[src/rtl/pwm_cmd_dispatcher.sv]
// Queues 16-bit SPI command words and issues one-cycle write strobes to PWM channels
// or the clock divider, optionally deferring PWM writes to the channel's period boundary.
module pwm_cmd_dispatcher #(
  parameter int unsigned FIFO_DEPTH    = 4,
  parameter int unsigned PWM_REG_WIDTH = 10,
  parameter int unsigned CLK_DIV_WIDTH = 4,
  parameter int unsigned SYNC_TIMEOUT  = 1023
) (
  input  logic                         clk,
  input  logic                         rst,
  input  logic [15:0]                  cmd_data,
  input  logic                         cmd_valid,
  output logic                         cmd_ready,
  input  logic                         sync_mode,
  input  logic [7:0]                   period_end,
  input  logic                         clear_err,
  output logic [7:0]                   pwm_wr,
  output logic                         clk_div_wr,
  output logic [PWM_REG_WIDTH-1:0]     wr_data,
  output logic [$clog2(FIFO_DEPTH):0]  fifo_level,
  output logic                         busy,
  output logic                         overflow_err,
  output logic                         bad_addr_err,
  output logic                         sync_timeout_err
);

  localparam int unsigned PTR_W   = $clog2(FIFO_DEPTH);
  localparam int unsigned LVL_W   = PTR_W + 1;
  localparam int unsigned CNT_W   = $clog2(SYNC_TIMEOUT + 1);
  localparam int unsigned ENTRY_W = 4 + PWM_REG_WIDTH;

  localparam logic [1:0] S_IDLE      = 2'd0;
  localparam logic [1:0] S_DECODE    = 2'd1;
  localparam logic [1:0] S_WAIT_SYNC = 2'd2;
  localparam logic [1:0] S_STROBE    = 2'd3;

  if (CLK_DIV_WIDTH > PWM_REG_WIDTH) begin : g_bad_div_width
    $error("CLK_DIV_WIDTH must not exceed PWM_REG_WIDTH");
  end
  if (FIFO_DEPTH < 2 || (FIFO_DEPTH & (FIFO_DEPTH - 1)) != 0) begin : g_bad_depth
    $error("FIFO_DEPTH must be a power of 2 and >= 2");
  end

  logic [ENTRY_W-1:0]       r_mem [FIFO_DEPTH];
  logic [PTR_W-1:0]         r_wr_ptr;
  logic [PTR_W-1:0]         r_rd_ptr;
  logic [LVL_W-1:0]         r_level;
  logic [ENTRY_W-1:0]       r_cmd;
  logic [1:0]               r_state;
  logic [1:0]               w_state_nxt;
  logic [CNT_W-1:0]         r_sync_cnt;
  logic [CNT_W-1:0]         w_sync_cnt_nxt;
  logic [7:0]               w_pwm_wr_nxt;
  logic                     w_clk_div_wr_nxt;
  logic [PWM_REG_WIDTH-1:0] w_wr_data_nxt;
  logic                     w_bad_addr_set;
  logic                     w_timeout_set;
  logic                     w_push;
  logic                     w_pop;
  logic                     w_overflow_set;
  logic [3:0]               w_addr;
  logic [PWM_REG_WIDTH-1:0] w_value;
  logic                     w_is_pwm;
  logic                     w_is_div;
  logic [2:0]               w_sync_ch;
  logic [7:0]               w_pwm_mask;
  logic                     w_unused_cmd_bits;

  // Bits between the address nibble and the value field are don't-care.
  assign w_unused_cmd_bits = ^cmd_data;

  assign cmd_ready      = (r_level != LVL_W'(FIFO_DEPTH));
  assign w_push         = cmd_valid && cmd_ready;
  assign w_overflow_set = cmd_valid && !cmd_ready;
  assign w_pop          = (r_state == S_IDLE) && (r_level != '0);
  assign fifo_level     = r_level;
  assign busy           = (r_level != '0) || (r_state != S_IDLE);

  assign w_addr     = r_cmd[ENTRY_W-1 -: 4];
  assign w_value    = r_cmd[PWM_REG_WIDTH-1:0];
  assign w_is_pwm   = (w_addr <= 4'd7) || (w_addr == 4'd15);
  assign w_is_div   = (w_addr == 4'd8);
  assign w_sync_ch  = (w_addr == 4'd15) ? 3'd0 : w_addr[2:0];
  assign w_pwm_mask = (w_addr == 4'd15) ? 8'hFF : (8'(1) << w_addr[2:0]);

  // Command storage; data array needs no reset.
  always_ff @(posedge clk) begin
    if (w_push) r_mem[r_wr_ptr] <= {cmd_data[15:12], cmd_data[PWM_REG_WIDTH-1:0]};
  end

  always_ff @(posedge clk or posedge rst) begin
    if (rst) begin
      r_wr_ptr <= '0;
      r_rd_ptr <= '0;
      r_level  <= '0;
    end else begin
      if (w_push) r_wr_ptr <= PTR_W'(r_wr_ptr + 1'b1);
      if (w_pop)  r_rd_ptr <= PTR_W'(r_rd_ptr + 1'b1);
      case ({w_push, w_pop})
        2'b10:   r_level <= LVL_W'(r_level + 1'b1);
        2'b01:   r_level <= LVL_W'(r_level - 1'b1);
        default: r_level <= r_level;
      endcase
    end
  end

  // Next-state and next-output logic for the dispatch FSM.
  always_comb begin
    w_state_nxt      = r_state;
    w_sync_cnt_nxt   = r_sync_cnt;
    w_pwm_wr_nxt     = 8'h00;
    w_clk_div_wr_nxt = 1'b0;
    w_wr_data_nxt    = wr_data;
    w_bad_addr_set   = 1'b0;
    w_timeout_set    = 1'b0;
    case (r_state)
      S_IDLE: begin
        if (r_level != '0) w_state_nxt = S_DECODE;
      end
      S_DECODE: begin
        w_wr_data_nxt  = w_value;
        w_sync_cnt_nxt = '0;
        if (!w_is_pwm && !w_is_div) begin
          w_bad_addr_set = 1'b1;
          w_state_nxt    = S_IDLE;
        end else if (w_is_pwm && sync_mode) begin
          w_state_nxt = S_WAIT_SYNC;
        end else begin
          w_state_nxt = S_STROBE;
        end
      end
      S_WAIT_SYNC: begin
        if (period_end[w_sync_ch]) begin
          w_state_nxt = S_STROBE;
        end else if (r_sync_cnt == CNT_W'(SYNC_TIMEOUT)) begin
          w_timeout_set = 1'b1;
          w_state_nxt   = S_STROBE;
        end else begin
          w_sync_cnt_nxt = CNT_W'(r_sync_cnt + 1'b1);
        end
      end
      S_STROBE: begin
        if (w_is_pwm) w_pwm_wr_nxt = w_pwm_mask;
        else          w_clk_div_wr_nxt = 1'b1;
        w_state_nxt = S_IDLE;
      end
      default: w_state_nxt = S_IDLE;
    endcase
  end

  always_ff @(posedge clk or posedge rst) begin
    if (rst) begin
      r_state          <= S_IDLE;
      r_sync_cnt       <= '0;
      r_cmd            <= '0;
      pwm_wr           <= 8'h00;
      clk_div_wr       <= 1'b0;
      wr_data          <= '0;
      overflow_err     <= 1'b0;
      bad_addr_err     <= 1'b0;
      sync_timeout_err <= 1'b0;
    end else begin
      r_state          <= w_state_nxt;
      r_sync_cnt       <= w_sync_cnt_nxt;
      pwm_wr           <= w_pwm_wr_nxt;
      clk_div_wr       <= w_clk_div_wr_nxt;
      wr_data          <= w_wr_data_nxt;
      if (w_pop) r_cmd <= r_mem[r_rd_ptr];
      // Sticky flags: a new event wins over clear_err.
      overflow_err     <= w_overflow_set || (overflow_err && !clear_err);
      bad_addr_err     <= w_bad_addr_set || (bad_addr_err && !clear_err);
      sync_timeout_err <= w_timeout_set  || (sync_timeout_err && !clear_err);
    end
  end

endmodule

[config.mk]
export PLATFORM = asap7
export DESIGN_NAME = pwm_cmd_dispatcher
export DESIGN_NICKNAME = d
export VERILOG_FILES = /design/src/rtl/pwm_cmd_dispatcher.sv
export SDC_FILE = /design/constraint.sdc
export NUM_CORES = 1
export LEC_CHECK = 0
export ABC_AREA = 1
export BUFFER_PORTS_ARGS = -buffer_cell BUFx2_ASAP7_75t_R
export CORE_UTILIZATION = 30
export CORNER = BC
export CTS_BUF_LIST = BUFx2_ASAP7_75t_R
export CTS_CLUSTER_DIAMETER = 25
export CTS_CLUSTER_SIZE = 28
export DETAILED_ROUTE_END_ITERATION = 12
export GPL_ROUTABILITY_DRIVEN = 0
export PLACE_DENSITY = 0.57
export SYNTH_ARGS = -nofsm -noshare
export SYNTH_HDL_FRONTEND = slang
export SYNTH_SLANG_ARGS = --single-unit
[constraint.sdc]
# times in ps, capacitances in fF
create_clock -name clk -period 250 [get_ports clk]
set_clock_uncertainty 5 [all_clocks]
set_input_delay 12.5 -clock clk [delete_from_list [all_inputs] [get_ports clk]]
set_output_delay 12.5 -clock clk [all_outputs]
set_load 5 [all_outputs]
Word level (Yosys, flattened, before mapping)
Memories as Yosys holds them, arrays and structs flattened. A register that Yosys moved wholly into a read port is not among the register bits.
Index checks and enable logic that the tools add are counted.
{"block": "totals", "ff_bits": 41, "ram_bits": 56, "input_bits": 29, "out_inout_bits": 27, "wordCells": 82, "memories": 1}
{"block": "op_classes", "addsub": 5, "magnitude_cmp": 2, "eq_ne": 13, "shifts": 1, "mux": 25, "n_reduce_logical": 24}
{"name": "r_mem", "depth": 4, "word_bits": 14, "rd": 1, "rd_ports_with_merged_regs": 1, "wr": 1, "line": "44", "source": "logic [ENTRY_W-1:0] r_mem [FIFO_DEPTH];"}
{"cell": "$mux 8", "n": 3}
{"cell": "$mux 10", "n": 2}
{"cell": "$pmux 10 s2", "n": 1}
{"cell": "$mux 1", "n": 11}
{"cell": "$add 10x1->10 const B", "n": 1}
{"cell": "$eq 10x10->1 const B", "n": 1}
{"cell": "$eq 4x4->1 const B", "n": 2}
{"cell": "$logic_and 1x1->1", "n": 8}
{"cell": "$mux 2", "n": 4}
{"cell": "$pmux 2 s4", "n": 1}
{"cell": "$shl 1x3->8 const A", "n": 1}
{"cell": "$eq 2x2->1 const B", "n": 3}
{"cell": "$ne 3x3->1 const B", "n": 2}
{"cell": "$pmux 3 s2", "n": 1}
{"cell": "$reduce_bool 2->1", "n": 3}
{"cell": "$logic_or 1x1->1", "n": 5}
{"cell": "$add 2x1->2 const B", "n": 2}
{"cell": "$eq 2x1->1 const B", "n": 2}
{"cell": "$le 4x3->1 const B", "n": 1}
{"cell": "$logic_not 1->1", "n": 4}
{"cell": "$lt 3x4->1 const B", "n": 1}
{"cell": "$ne 2x2->1 const B", "n": 2}
{"cell": "$add 3x1->3 const B", "n": 1}
{"cell": "$bmux 1 s3", "n": 1}
{"cell": "other kinds (7)", "n": 7}

Depth between registers and ports, before layout
Gate-level depths: netlist of run 1.
{"block": "logic_depth", "ltp_word": 7, "mapped_depth": 11, "depth_no_buf": 9}

Worst setup path before layout of run 1
OpenSTA, ideal clock, no wires.
{"block": "synth_path", "kind": "reg2reg", "startpoint": "register r_level[2], in the netlist fifo_level[2]", "endpoint": "memory r_mem[2][2] in the netlist's numbering", "setup_ps": 15.1, "arrival_time_ps": 195.8, "required_ps": 229.9, "setup_slack_ps": 34.1, "path_stages_with_launch": 9, "path_buffers": 2, "synth_period_minus_slack_ps": 215.9, "cell_sequence": "DFFASRHQNx1 -> INVx2 -> NAND2x2 -> NAND2x2 -> OR3x1 -> BUFx3 -> BUFx3 -> NAND2x1 -> OA21x2"}
{"block": "synth_via", "elab_chain_cells": 4}
{"element": "start, declared", "line": "47", "source": "logic [LVL_W-1:0] r_level;"}
{"element": "start signal, assigned", "line": "100", "source": "2'b10: r_level <= LVL_W'(r_level + 1'b1);"}
{"element": "start signal, assigned", "line": "101", "source": "2'b01: r_level <= LVL_W'(r_level - 1'b1);"}
{"element": "start signal, assigned", "line": "102", "source": "default: r_level <= r_level;"}
{"element": "$ne 3x3->1", "line": "72", "source": "assign cmd_ready = (r_level != LVL_W'(FIFO_DEPTH));"}
{"element": "net cmd_ready", "line": "13", "source": "output logic cmd_ready,"}
{"element": "$logic_and 1x1->1", "line": "73", "source": "assign w_push = cmd_valid && cmd_ready;"}
{"element": "$mux 1", "line": "88", "source": "if (w_push) r_mem[r_wr_ptr] <= {cmd_data[15:12], cmd_data[PWM_REG_WIDTH-1:0]};"}
{"element": "$mux 1 (not written as such)", "line": "88"}
{"element": "end, declared", "line": "44"}
The timed path passes the listed nets, and every way through them passes these cells.

Worst setup path in the final report of run 1
{"block": "layout_path", "startpoint": "register r_cmd[12] (read register of r_mem)", "endpoint": "register r_sync_cnt[2]"}
{"block": "layout_via", "elab_chain_cells": 6}
{"element": "start, declared", "line": "48", "source": "logic [ENTRY_W-1:0] r_cmd;"}
{"element": "$eq 4x4->1", "line": "83", "source": "assign w_sync_ch = (w_addr == 4'd15) ? 3'd0 : w_addr[2:0];"}
{"element": "$mux 3 *", "line": "83"}
{"element": "$bmux 1 s3 *", "line": "133", "source": "if (period_end[w_sync_ch]) begin"}
{"element": "$mux 1 (not written as such) *", "line": "133"}
{"element": "$ne 2x2->1 (no source line) *"}
{"element": "$reduce_and 3->1 (no source line) *"}
{"element": "end signal, assigned", "line": "164", "source": "r_sync_cnt <= w_sync_cnt_nxt;"}
{"element": "end, declared", "line": "51", "source": "logic [CNT_W-1:0] r_sync_cnt;"}
Every way passes the cells marked *; elsewhere a longest branch is shown, timed or not. The select of a mux whose other input is x is not followed.
A chain may end at the register's enable or synchronous reset.

==> impl_metrics.tcl, run 1 <==
set metrics [dict create \
    rsz0062_at_grt "false" \
    cts-root-buf "BUFx2" \
    setup_viol 0 \
    ant_nets 0 \
    register_area_sq_um 37.2 \
    ff2ff_setup_slack_ps 12 \
    critPathArrivalTime_ps 273 \
    ys_seq_area_share_pct 45.8 \
    syn_avg_cell_area_sq_um 0.133 \
    die_w_um 18.4 \
    finalPower_w 0.00350 \
    area_growth_pct 20.5 \
    firstDrtPassIters 3 \
    via_per_inst 5.83 \
    postCtsSetupBuffers 0 \
    r2r_start "r_cmd[12]" \
    maxSlewHeadroom_pct 68.0 \
    n_fill_cell 1367 \
    tns_ps 0 \
    startpoint_type "register" \
    drive_gt1_share_pct 31.5 \
    synthArstFlopShare_pct 49.5 \
    vias 5402 \
    leakage_nw 48.8 \
    ys_ff_latch 111 \
    postLayoutCoreUtil_pct 36.8 \
    wl_m3_um 676 \
    ctsHtreeMaxLevel 3 \
    synth.distinct_cells 34 \
    cts_buffers 9 \
    cp_slowest_cell "DFFASRHQNx1" \
    initial_core_util_pct 30.5 \
    fin_crit_ps 238 \
    drt-m2-wl_um 674 \
    fin_nets 831 \
    min_to "r_mem[2][11]" \
    final_common_cell "BUFx2" \
    status "finished clean" \
    path_buf_inv 1 \
    hp-class "input pin to register" \
    fmax_mhz 4200 \
    crit_type "register to register" \
    clkSinkCount 111 \
    core_sq_um 266 \
    port_buffers 53 \
    grt_max_degree 58 \
    grtUsageTotal_pct 5.34 \
    final_cell_area_sq_um 97.8 \
    insertion_delay_ps 55 \
    grt_pass1_vias 5010 \
    routed-wl-m4_um 84 \
    cts_tree "done" \
    clk_path_buf_depth 2 \
    worst_pin_slew_ps 102 \
    cpPeakStageDelay_ps 65 \
    synth-main-ff-cell "DFFHQNx1" \
    multi_input_area_sq_um 36.9 \
    cp.required_ps 284 \
    clk_pin_slew_ps 42 \
    cap_violations 0 \
    mostFrequentLayoutCells "BUFx2, INVx1, NOR2x1" \
    critPathMaxFanout 10 \
    wl_per_cell_um 1.57 \
    worstPathCellList "NOR2x2, AOI21x1, NOR2x2, OAI21x1, NOR2x1, OAI21x1, BUFx3, NAND3x1, NAND2x1" \
    fp.dieH_um 18.4 \
    fin_crit_sh_pct 95.3 \
    peakVddDrop_v 0.00968 \
    die-area_sq_um 340 \
    r2r-end "r_sync_cnt[2]" \
    finalHoldViolations 0 \
    pin_count 56 \
    n_antenna_cell 0 \
    reg2reg_depth 9 \
    dp_hpwl_um 1020 \
    min_from "cmd_data[13]" \
    rows 60 \
    place_area_sq_um 90.0 \
    drt_iter0_drc 74 \
    power_density_nw_per_um2 35700 \
    routed_wl_um 1460 \
    grt_remaining_overflow 0 \
    end_kind "register" \
    route.detailed.drc 0 \
    hold_path_depth 5 \
    cpLargestDelayFamily "simple AND/OR/NAND/NOR gates" \
    grt_pass1_wl_um 2390 \
    synth_area_sq_um 81.2 \
    syn_inst 611 \
    ys_warn_count 1 \
    maxSlewViolCount 0 \
]
-- per-layer routing --
layer	global-route usage, %	share of wire (%)
M5	0.907	1.5
M3	10.2	46
M4	1.95	5.8
M6	0	0
M2	13.2	46
M7	0	0
-- area by class of cell --
type | instances | area share, %
Clock inverter | 7 | 1.01
Tie cell | 55 | 2.46
Timing Repair Buffer | 153 | 11.8
Sequential cell | 111 | 38.0
Clock buffer | 9 | 0.671
Multi-Input combinational cell | 371 | 37.8
Inverter | 101 | 4.72
Tap cell | 120 | 3.58
-- repair_timing --
action | CTS | global route
hold buffers | 71 | 14
endpoints found under the hold margin | 80 | 37
resized for setup | 0 | 0
-- registers in the layout, indices dropped and copies added (netlist names) --
register and flops:
r_mem 56, r_cmd 14, r_sync_cnt 10, wr_data 10
pwm_wr 8, fifo_level 3, r_rd_ptr 2, r_state 2
r_wr_ptr 2, bad_addr_err 1, clk_div_wr 1, overflow_err 1
sync_timeout_err 1
-- worst reg2reg max path, stage delays in order (launching register included) --
cell and delay [ps]:
DFFASRHQNx1 65, NOR2x2 21, AOI21x1 35, NOR2x2 17, OAI21x1 12, NOR2x1 11, OAI21x1 10, BUFx3 26
NAND3x1 14, NAND2x1 9
-- cell usage after synthesis (2+ instances only) --
cell,count,area [sq um]
AO32x1,2,0.233
AOI21x1,11,1.28
NAND2x2,5,0.729
NAND2x1,71,6.21
AO22x1,11,1.44
AO221x1,4,0.583
AOI211x1,2,0.350
OA211x2,2,0.233
NOR2x1,75,6.56
DFFASRHQNx1,55,20.8
INVx1,92,4.02
AND3x1,15,1.31
NOR2x2,3,0.437
BUFx3,8,0.700
AND2x2,6,0.525
DFFHQNx1,56,16.3
XOR2x2,5,0.802
NAND3x1,11,1.76
INVx2,7,0.408
OAI21x1,18,2.10
OR3x1,2,0.175
BUFx6f,4,0.583
OA21x2,53,5.41
AO21x1,69,6.04
BUFx2,15,1.09
-- kinds of logic (layout without fill, tap and decap cells) --
logic type / Yosys count / in the layout / share of synthesized area, %
simple gates: 192 / 192 / 22.4
compound gates: 173 / 173 / 22.0
buf+inv: 128 / 270 / 8.62
flops: 111 / 111 / 45.8
xor+xnor: 6 / 6 / 1.19
other cells: 1 / 55 / 0.0539
-- where the power goes --
| group | total (W) | switching (W) | internal, W | leakage, nW |
|---|---|---|---|---|
| Sequential | 0.00131 | 0.000209 | 0.00110 | 14.1 |
| Clock | 0.000311 | 0.000240 | 0.0000709 | 0.851 |
| Combinational | 0.00188 | 0.00100 | 0.000878 | 33.8 |
-- through the flow --
stage | std cells | setup slack (ps) | hold WS (ps)
2_1_floorplan | 665 | 34.1 | 11.1
3_3_place_gp | 826 | 18.8 | 27.6
3_5_place_dp | 826 | 17.5 | 27.5
4_1_cts | 913 | 11.9 | 0.420
5_1_grt | 927 | 1.55 | 0.675
6_report | 927 | 11.7 | 4.58
-- worst max-delay path by stage --
stage	startpoint	end	slack, ps	cells after the start
finish	r_cmd[12]	r_sync_cnt[2]	12	9
global route	r_cmd[10]	r_sync_cnt[4]	2	11
CTS	r_cmd[12]	r_sync_cnt[2]	12	9
detailed placement	r_cmd[12]	r_sync_cnt[0]	18	9
global placement	r_cmd[12]	r_sync_cnt[1]	19	9
floorplan	fifo_level[2]	r_mem[2][2]	34	8
Power figures use the tool's default switching activity.
==> run 2: changes to the inputs <==
- PLACE_DENSITY: 0.57 -> 0.59
- clock period: 250 -> 200 ps (I/O delays scaled with it)
==> impl_metrics.tcl, run 2 (same netlist as run 1, synthesis figures left out) <==
set metrics [dict create \
    status "complete, but fails checks" \
    violations "setup timing" \
    register_area_sq_um 37.2 \
    fp.dieH_um 18.4 \
    die_w_um 18.4 \
    min_to "sync_timeout_err" \
    hp-class "input pin to register" \
    grt_remaining_overflow 0 \
    insertion_delay_ps 56 \
    place_area_sq_um 95.3 \
    n_fill_cell 1327 \
    finalPower_w 0.00493 \
    maxSlewViolCount 0 \
    route.detailed.drc 0 \
    die-area_sq_um 340 \
    routed_wl_um 1570 \
    power_frac_clock_pct 8.5 \
    wl_per_cell_um 1.59 \
    cts_tree "done" \
    rsz0062_at_grt "true" \
    finalHoldViolations 0 \
    crit_type "register to register" \
    seqPwrFrac_pct 34.0 \
    final_cell_count_no_fill 988 \
    clk_pin_slew_ps 45 \
    final_common_cell "BUFx2" \
    port_buffers 53 \
    grt_max_degree 49 \
    drt_iter0_drc 75 \
    mostFrequentLayoutCells "BUFx2, INVx1, AO21x1" \
    reg2reg_depth 11 \
    pin_count 56 \
    p_int_w 0.00292 \
    firstDrtPassIters 6 \
    cts_buffers 9 \
    comb_power_share_pct 57.5 \
    grt_pass1_wl_um 2450 \
    setup_viol 61 \
    end_kind "register" \
    largest_reg_flops 56 \
    core_sq_um 266 \
    via_per_inst 5.73 \
    final_cell_area_sq_um 109 \
    critPathArrivalTime_ps 251 \
    p_sw_share_pct 40.8 \
    hold_path_depth 8 \
    r2r-end "r_sync_cnt[1]" \
    maxSlewHeadroom_pct 77.6 \
    vias 5666 \
    cp.required_ps 235 \
    dp_hpwl_um 1080 \
    area_growth_pct 33.8 \
    postLayoutCoreUtil_pct 40.8 \
    top_regs "r_mem x56, r_cmd x14" \
    r2r_start "r_cmd[10]" \
    fmax_mhz 4630 \
    clkSinkCount 111 \
    rows 60 \
    fin_nets 892 \
    worst_pin_slew_ps 71.7 \
    ff2ff_setup_slack_ps -16 \
    grt_pass1_vias 5138 \
    multi_input_area_sq_um 39.7 \
    ctsHtreeMaxLevel 3 \
    ant_nets 0 \
    regMostFlops "r_mem" \
    fin_crit_ps 216 \
    n_antenna_cell 0 \
    cts-root-buf "BUFx2" \
    clk_path_buf_depth 2 \
    initial_core_util_pct 30.5 \
    startpoint_type "register" \
    placedCellCount 870 \
    fin_crit_sh_pct 108 \
    peakVddDrop_v 0.0155 \
    min_from "period_end[6]" \
    leakage_nw 61.7 \
    critPathMaxFanout 6 \
    grtUsageTotal_pct 5.43 \
    cap_violations 0 \
    power_density_nw_per_um2 45400 \
    p_sw_w 0.00201 \
    worst_slack_ps -16.1 \
    drive_gt1_share_pct 42.2 \
]
==> run 2: critical path, stage by stage (launching register included) <==
cell	delay [ps]
DFFASRHQNx1	49
BUFx6f	19
NOR2x2	9
NAND2x1	10
BUFx3	16
AO21x1	15
NAND2x1	13
NAND2x2	8
AOI21x1	14
BUFx6f	18
OAI21x1	9
NAND2x1	10
==> run 2: repair_timing <==
item / in CTS / in global routing
endpoints found under the hold margin: 120 / 0
setup endpoints to repair: 20 / 79
pin swaps: 21 / 8
resized for setup: 15 / 59
hold buffers: 74 / 0
setup buffers: 10 / 9
cloned: 2 / 7
==> run 2: through the flow <==
stage | hold WS (ps) | setup TNS [ps] | setup WS, ps
after global routing | 2.68 | -860 | -22.6
after CTS | 2.44 | -251 | -14.2
after floorplan | 7.96 | -239 | -12.7
after global placement | 24.1 | -42.5 | -4.62
after detailed placement | 24.2 | -71.7 | -7.31
final | 5.30 | -451 | -16.1
==> run 2: final cells by class <==
type                    count  share of cell area, %
clock buffers              10                  0.671
clock inverters             6                   1.19
inverters                 101                   4.35
multi-input cells         371                   36.6
flip-flops and latches    111                   34.2
well taps                 120                   3.22
tie cells                  55                   2.21
repair buffers            214                   17.6
==> run 2: metal layers <==
metal | GRT usage [%] | wire, um | up-vias
M6 | 0 | 0 | 0
M5 | 1.43 | 27 | 0
M3 | 10.3 | 774 | 181
M4 | 1.28 | 80 | 31
M7 | 0 | 0 | -
M1 | - | - | 2390
M2 | 13.6 | 689 | 3064
==> run 2: power groups by stage <==
stage / clock network, W / registers (W) / logic [W]
3_5_place_dp: 0 / 0.00167 / 0.00253
4_1_cts: 0.000427 / 0.00164 / 0.00266
6_report: 0.000417 / 0.00168 / 0.00284
5_1_grt: 0.000448 / 0.00170 / 0.00297
3_3_place_gp: 0 / 0.00167 / 0.00253
2_1_floorplan: 0 / 0.00165 / 0.00209
==> run 2: how the worst max path moves through the flow <==
stage	startpoint	endpoint	slack (ps)	depth (start not counted)
CTS	r_cmd[12]	r_sync_cnt[5]	-14	11
detailed placement	r_cmd[12]	r_sync_cnt[1]	-7	11
global route	r_cmd[12]	r_sync_cnt[5]	-23	11
finish	r_cmd[10]	r_sync_cnt[1]	-16	11
global placement	r_cmd[12]	r_sync_cnt[3]	-5	11
floorplan	r_cmd[12]	r_state[0]	-13	9
